$ cat config.mk
export PLATFORM = asap7
export DESIGN_NAME = data_cache
export DESIGN_NICKNAME = d
export VERILOG_FILES = /design/src/rtl/data_cache.sv
export SDC_FILE = /design/constraint.sdc
export NUM_CORES = 1
export LEC_CHECK = 0
export ABC_AREA = 1
export ABC_CLOCK_PERIOD_IN_PS = 430
export BUFFER_PORTS_ARGS = -buffer_cell BUFx3_ASAP7_75t_R
export CORE_MARGIN = 2
export CORE_UTILIZATION = 29
export CORNER = BC
export CTS_BUF_LIST = BUFx8_ASAP7_75t_R
export CTS_CLUSTER_SIZE = 25
export DETAILED_ROUTE_END_ITERATION = 7
export PLACE_DENSITY = 0.58
export RECOVER_POWER = 100
export SLEW_MARGIN = 20
export SYNTH_ARGS = -nofsm -noshare
export SYNTH_HDL_FRONTEND = slang
export SYNTH_SLANG_ARGS = --single-unit
$ cat constraint.sdc
# times in ps, capacitances in fF
create_clock -name clk -period 430 [get_ports clk]
set_clock_uncertainty 15 [all_clocks]
set_input_delay 43 -clock clk [delete_from_list [all_inputs] [get_ports clk]]
set_output_delay 43 -clock clk [all_outputs]
set_load 3 [all_outputs]
$ cat src/rtl/data_cache.sv
// Direct-mapped, write-back, write-allocate data cache: 8 lines x 4 words, 0-wait hits.
// Optional hit/miss counters (num_hit, num_miss) are built when CACHE_STATS_EN is defined.
module data_cache (
    input  logic        clk,
    input  logic        reset_n,
    input  logic        cpu_read,
    input  logic        cpu_write,
    input  logic [15:0] cpu_address,
    input  logic [15:0] cpu_wdata,
    output logic [15:0] cpu_rdata,
    output logic        cpu_ready,
    output logic        mem_read,
    output logic        mem_write,
    output logic [15:0] mem_address,
    output logic [63:0] mem_wdata,
    input  logic [63:0] mem_rdata,
    input  logic        mem_ready
`ifdef CACHE_STATS_EN
    ,
    output logic [15:0] num_hit,
    output logic [15:0] num_miss
`endif
);

    localparam int unsigned WORD_SIZE = 16;
    localparam int unsigned LINE_W    = 64;
    localparam int unsigned NUM_LINES = 8;
    localparam int unsigned INDEX_W   = 3;
    localparam int unsigned TAG_W     = 11;

    typedef enum logic [1:0] {IDLE, WRITEBACK, ALLOCATE} state_t;

    state_t state, state_next;

    logic [NUM_LINES-1:0] valid, dirty;
    logic [TAG_W-1:0]     tags  [NUM_LINES];
    logic [LINE_W-1:0]    lines [NUM_LINES];

    logic [TAG_W-1:0]   tag;
    logic [INDEX_W-1:0] index;
    logic [1:0]         offset;
    logic               request, hit;
    logic               hit_write, start_wb, start_alloc, wb_done, fill;

    assign tag     = cpu_address[15:5];
    assign index   = cpu_address[4:2];
    assign offset  = cpu_address[1:0];
    assign request = cpu_read || cpu_write;
    assign hit     = valid[index] && (tags[index] == tag);

    // Next state and the combinational hit response; everything is quiet while in reset
    always_comb begin
        state_next  = state;
        cpu_ready   = 1'b0;
        cpu_rdata   = '0;
        hit_write   = 1'b0;
        start_wb    = 1'b0;
        start_alloc = 1'b0;
        wb_done     = 1'b0;
        fill        = 1'b0;
        if (reset_n) begin
            unique case (state)
                IDLE: begin
                    if (request) begin
                        if (hit) begin
                            cpu_ready = 1'b1;
                            cpu_rdata = lines[index][{offset, 4'b0000} +: WORD_SIZE];
                            hit_write = cpu_write;
                        end else if (valid[index] && dirty[index]) begin
                            state_next = WRITEBACK;
                            start_wb   = 1'b1;
                        end else begin
                            state_next  = ALLOCATE;
                            start_alloc = 1'b1;
                        end
                    end
                end
                WRITEBACK: begin
                    if (mem_ready) begin
                        state_next = ALLOCATE;
                        wb_done    = 1'b1;
                    end
                end
                ALLOCATE: begin
                    if (mem_ready) begin
                        state_next = IDLE;
                        fill       = 1'b1;
                    end
                end
                default: state_next = IDLE;
            endcase
        end
    end

    // State register, line status bits and the registered memory request
    always_ff @(posedge clk) begin
        if (!reset_n) begin
            state       <= IDLE;
            valid       <= '0;
            dirty       <= '0;
            mem_read    <= 1'b0;
            mem_write   <= 1'b0;
            mem_address <= '0;
            mem_wdata   <= '0;
        end else begin
            state <= state_next;
            if (start_wb) begin
                mem_write   <= 1'b1;
                mem_address <= {tags[index], index, 2'b00};
                mem_wdata   <= lines[index];
            end
            if (start_alloc || wb_done) begin
                mem_read    <= 1'b1;
                mem_address <= {cpu_address[15:2], 2'b00};
            end
            if (wb_done) begin
                mem_write    <= 1'b0;
                dirty[index] <= 1'b0;
            end
            if (fill) begin
                mem_read     <= 1'b0;
                valid[index] <= 1'b1;
                dirty[index] <= 1'b0;
            end
            if (hit_write) begin
                dirty[index] <= 1'b1;
            end
        end
    end

    // Tag and data arrays carry no reset; their contents only matter once valid is set
    always_ff @(posedge clk) begin
        if (fill) begin
            lines[index] <= mem_rdata;
            tags[index]  <= tag;
        end else if (hit_write) begin
            lines[index][{offset, 4'b0000} +: WORD_SIZE] <= cpu_wdata;
        end
    end

`ifdef CACHE_STATS_EN
    // The first IDLE cycle after a fill is the held request re-hitting; it is not a fresh hit
    logic after_fill;

    always_ff @(posedge clk) begin
        if (!reset_n) begin
            num_hit    <= '0;
            num_miss   <= '0;
            after_fill <= 1'b0;
        end else begin
            if (fill) begin
                after_fill <= 1'b1;
            end else if (state == IDLE) begin
                after_fill <= 1'b0;
            end
            if (cpu_ready && !after_fill) begin
                num_hit <= num_hit + 16'd1;
            end
            if (start_wb || start_alloc) begin
                num_miss <= num_miss + 16'd1;
            end
        end
    end
`endif

endmodule

======== After elaboration in Yosys (flattened, before gate mapping) ========
Memories as Yosys holds them, arrays and structs flattened.
Index checks and enable logic that the tools add are counted.
word-level totals
  bits in registers ....................... 98
  word-level logic and storage cells ...... 217
  memories kept ........................... 2
  bits in writable memories ............... 600
  input port bits ......................... 101
memories
  memory  depth  bits a word  read ports  clocked after memory_dff  wr ports  RTL line  source
  lines   8      64           1           0                         1         37        logic [LINE_W-1:0] lines [NUM_LINES];
  tags    8      11           1           0                         1         36        logic [TAG_W-1:0] tags [NUM_LINES];
operators by class
  add/sub/neg operators ................... 1
  multiplexer cells ....................... 115
  shifts and indexed selects .............. 3
  reductions and logical operators ........ 10
  bitwise gates (word level) .............. 70
  order comparisons ....................... 2
  eq/ne operators ......................... 7
operator list
  kind                                                        count
  two-way mux 16 bit                                          6
  two-way mux 1 bit                                           94
  two-way mux 64 bit                                          1
  bitwise OR 1 bit                                            64
  variable shift 16 x 8 -> 64 bit, first input constant       1
  indexed part select 16 x 8 -> 64 bit                        1
  indexed part select 64 x 7 -> 16 bit                        1
  two-way mux 8 bit                                           5
  bitwise AND 8 bit                                           2
  bitwise OR 8 bit                                            2
  == test 11 bit                                              1
  two-way mux 2 bit                                           5
  inequality test 2 bit, second input constant                4
  negation 6 -> 8 bit                                         1
  inverter 8 bit                                              1
  binary-select mux 1 bit (select 3 bit)                      2
  one-hot mux 2 bit (3 select lines)                          1
  less-than comparator 3 x 4 -> 1 bit, second input constant  1
  AND reduction 4 bit                                         1
  OR reduction 2 bit                                          2
  demux 1 bit (select 3 bit)                                  1
  >= comparator 3 x 1 -> 1 bit, second input constant         1
  logical AND 1 bit                                           3
  == test 2 x 1 -> 1 bit, second input constant               1
  5 further kinds                                             6

======== Logic depth before layout (Yosys ltp) ========
  word-level depth ........................ 13
  gate-level depth with buffers ........... 20
  depth with buffers taken out ............ 17

======== Worst setup path after synthesis ========
Ideal clock, no wire load.
  kind .................................... input -> output
  from .................................... in cpu_address[3]
  to ...................................... out cpu_rdata[10]
  arrival ................................. 299.1 ps
  setup slack ............................. 72.9 ps
  path buffers ............................ 2
  cell stages on the path ................. 17
  cells stage by stage .................... BUFx6f -> INVx2 -> NOR2x2 -> NAND2x1 -> NOR2x1 -> NOR2x1 -> NAND2x1 -> INVx1 -> AO21x1 -> NOR2x1 -> AND2x2 -> NAND2x1 -> NOR2x1 -> NAND2x1 -> NOR2x1 -> BUFx2 -> OA21x2
between the ends
  cells in the longest elaborated chain, start to end .. 7
  elaborated cells between the ends (all ways) .. 11
  classes of those cells .................. eq/ne: 1; shift: 1; mux: 6; reduce/logical: 1; memory: 2
RTL lines
  element                                                                           RTL line  source
  start: declaration                                                                8         input logic [15:0] cpu_address,
  parallel branches: the longest is 3 deep, another holds memory read (8 x 64 bit)  -
  two-way mux 16 bit (*)                                                            65        if (hit) begin
  two-way mux 16 bit (*)                                                            64        if (request) begin
  two-way mux 16 bit (*)                                                            62        unique case (state)
  two-way mux 16 bit (*)                                                            61        if (reset_n) begin
  end: declaration                                                                  10        output logic [15:0] cpu_rdata,
Every way passes the cells marked *. The select of a mux whose other input is x is not followed.

======== Worst setup path after layout ========
  from .................................... in cpu_address[3]
  to ...................................... mem lines[5][21]
between the ends
  cells in the longest elaborated chain, start to end .. 11
  elaborated cells between the ends (all ways) .. 14
  classes of those cells .................. eq/ne: 1; mux: 10; bitwise: 1; reduce/logical: 1; memory: 1
RTL lines
  element                                                                                    RTL line  source
  memory read (8 x 11 bit) / binary-select mux 1 bit (select 3 bit) (equally long branches)  -
  == test 11 bit / two-way mux 1 bit (equally long branches)                                 49        assign hit = valid[index] && (tags[index] == tag);
  logical AND 1 bit                                                                          49
  two-way mux 1 bit                                                                          65
  two-way mux 1 bit                                                                          64
  two-way mux 1 bit                                                                          62
  two-way mux 1 bit                                                                          61
  two-way mux 1 bit                                                                          136       end else if (hit_write) begin
  two-way mux 1 bit                                                                          133       if (fill) begin
  two-way mux 64 bit (implied by the code)                                                   137       lines[index][{offset, 4'b0000} +: WORD_SIZE] <= cpu_wdata;
  two-way mux 1 bit (no source line) / bitwise OR 1 bit (equally long branches)              -
  end: declaration                                                                           37
Several ways; a longest one is shown, not always the timed one. The select of a mux whose other input is x is not followed.

==> impl_metrics.env <==
export IMPL_status="finished, final reports clean"
export IMPL_dp_hpwl_um=12250
export IMPL_ir_drop_mv=4.437
export IMPL_reg2reg_from="tags[6][10]"
export IMPL_synth_xor_area_share=0.001472
export IMPL_die_width_um=47.34
export IMPL_power_density_mw_per_mm2=12160
export IMPL_timing_hold_ws_ps=6.283
export IMPL_worst_setup_path_end_kind="register"
export IMPL_max_freq_mhz=2385
export IMPL_crit_fanout=61
export IMPL_synth_seq_cells=698
export IMPL_crit_type="in -> reg"
export IMPL_startpoint="cpu_address[3]"
export IMPL_layout_nets=4722
export IMPL_wl_m2_um=6642
export IMPL_wl_m3_um=8094
export IMPL_clkTransAtPathRegs_ps=11
export IMPL_syn_area_per_cell_um2=0.1276
export IMPL_grt_pass1_wl_um=23900
export IMPL_required_ps=477
export IMPL_drt_initial_drc_count=705
export IMPL_start_util=0.2934
export IMPL_cts_htree_levels=3
export IMPL_synth_fa_ha_area_frac=0
export IMPL_syn_area_um2=544.8
export IMPL_post_drt_wl_per_cell_um=3.361
export IMPL_cts_inserted_buffers=81
export IMPL_pin_count=200
export IMPL_mostFrequentLayoutCell="OAI21x1"
export IMPL_multi_input_area_um2=276.9
export IMPL_overflow=0
export IMPL_dieArea_mm2=0.002241
export IMPL_cts_tree="built"
export IMPL_slew_headroom=0.3132
export IMPL_crit_arrival_ps=467
export IMPL_io_buffers=197
export IMPL_grt_pass1_vias=34680
export IMPL_synth_comb_area_leader="compound AO/OA/AOI/OAI gates"
export IMPL_clock_sinks=698
export IMPL_seq_area_frac_synth=0.3736
export IMPL_track_usage=0.08842
export IMPL_wl_m4_um=1965
export IMPL_root_buffer="BUFx8"
export IMPL_hold_class="in -> reg"
export IMPL_fill_cells=8549
export IMPL_worstMarginPinSlew_ps=219.8
export IMPL_drc=0
export IMPL_maxCapViolCount=0
export IMPL_yosysWarnings=1
export IMPL_wirelength_um=17070
export IMPL_fin_util=0.3235
export IMPL_finalHoldViolCount=0
export IMPL_diodes=0
export IMPL_final_seq_area_um2=203.5
export IMPL_grt_max_degree=75
export IMPL_postSynth_asyncResetShare=0
export IMPL_drv_slew=0
export IMPL_min_delay_start="mem_rdata[42]"
export IMPL_setup_viol=0
export IMPL_synth_compound_gate_area_share=0.3602
export IMPL_period_share=0.9752
export IMPL_finalCriticalPeriod_ps=419.3
export IMPL_drt_pass1_iterations=6
export IMPL_leakage_nw=370.5
export IMPL_vias_per_cell=8.044
export IMPL_coreArea_mm2=0.001857
export IMPL_vias=40860
export IMPL_finalSetupTns_ps=0
export IMPL_row_count=159
export IMPL_clk_latency_ps=78
export IMPL_yosys_area_share_simple=0.1511
export IMPL_cp_start_kind="input port"
export IMPL_routabilityCongestion=0.5931
export IMPL_fp_dieH_um=47.34
export IMPL_synthFlopType="DFFHQNx1"
export IMPL_rsz0062_at_grt="no"
export IMPL_synthCells=4268
export IMPL_final_cell_mix="OAI21x1, INVx1, DFFHQNx1"
export IMPL_total_power_mw=7.306
export IMPL_ant_nets=0
export IMPL_drive_gt1_frac=0.1903
export IMPL_ys_types=38
export IMPL_area_delta_synth_final_pct=10.27
export IMPL_ctsLongestPathBuffers=3
[logic make-up (layout without fill, tap and decap cells)]
| logic type | count (synthesis) | in the layout |
|---|---|---|
| buffers and inverters | 1110 | 1522 |
| AOI/OAI and AO/OA | 1678 | 1678 |
| and+or+nand+nor | 776 | 776 |
| DFF | 698 | 698 |
| other | 1 | 2 |
| xor gates and xnor gates | 5 | 5 |
[routing by layer]
layer | GRT usage | up-vias | share of wire
M1 | - | 14710 | -
M2 | 0.2115 | 23290 | 0.39
M3 | 0.1749 | 2603 | 0.47
M4 | 0.03021 | 257 | 0.12
M5 | 0.01324 | 0 | 0.021
M6 | 0 | 0 | 0
M7 | 0 | - | 0
[state kept, by name, summed over array words and instances, names as in the netlist]
register / count
lines: 512
tags: 88
mem_wdata: 64
mem_address: 14
dirty: 8
valid: 8
state: 2
mem_read: 1
mem_write: 1
[cell usage after synthesis (all sizes together) (4+ instances only)]
master  number  area (um2)
AND2        33       2.945
AO22        32       4.199
AND3        59       5.161
AO21       161       14.08
BUF        324       27.34
AOI221      35       7.144
NOR2       152       13.88
AND5        32       3.732
AND4         4      0.4082
NAND3      111       18.06
OAI21     1160       135.3
OR4          6      0.6124
AOI22       46       6.707
DFFHQN     698       203.5
OA211       48       5.599
XOR2         4      0.6415
AOI21      100       11.66
OA21        40       4.082
AO32        25       2.916
NAND2      370       36.16
OAI22       29       4.228
NOR3         7       1.123
INV        786       34.51
[through the flow]
stage | std cells | setup WS (ps) | cell area [um2]
finish | 5079 | 10.66 | 600.7
detailed placement | 4802 | 23.36 | 575.8
global route | 5079 | 1.358 | 600.7
global placement | 4802 | 23.72 | 575.8
CTS | 5071 | 7.425 | 606.0
floorplan | 4269 | 72.88 | 544.8
[power breakdown]
group / internal (mW) / switching [mW] / total, mW
Combinational: 0.656 / 1.18 / 1.84
Sequential: 3.19 / 0.169 / 3.36
Clock: 1.14 / 0.962 / 2.11
[layout make-up]
type	instances	share of cell area
clock buffers	107	0.03117
clock inverters	36	0.003835
inverters	786	0.05789
multi-input cells	2459	0.4610
flip-flops and latches	698	0.3388
well taps	398	0.01932
tie cells	2	0.0001456
repair buffers	593	0.08779
[worst paths after layout]
path / endpoint / slack, ps / cells after the start
max: lines[5][21] / 11 / 20
min: lines[5][42] / 6 / 5
max reg2reg: lines[5][21] / 13 / 15
min reg2reg: mem_wdata[17] / 22 / 1
[critical path: stages]
cell and delay [ps]:
BUFx2 11, BUFx3 19, BUFx2 18, INVx2 12
NOR2x2 22, BUFx3 19, NAND3x1 7, NAND2x1 18
NOR2x2 12, NOR2x1 13, NOR2x1 14, NAND3x1 13
NOR2x1 12, NAND2x1 13, NOR3x1 30, BUFx6f 26
AOI21x1 13, BUFx3 70, OAI21x1 20, OAI21x1 9
[repair_timing]
action                                 in CTS  in global routing
setup endpoints to repair                   0                 17
setup buffers                               0                  8
endpoints found under the hold margin     550                  0
gates resized for setup                     0                  3
hold buffers                              126                  0
(Power assumes the default switching activity.)
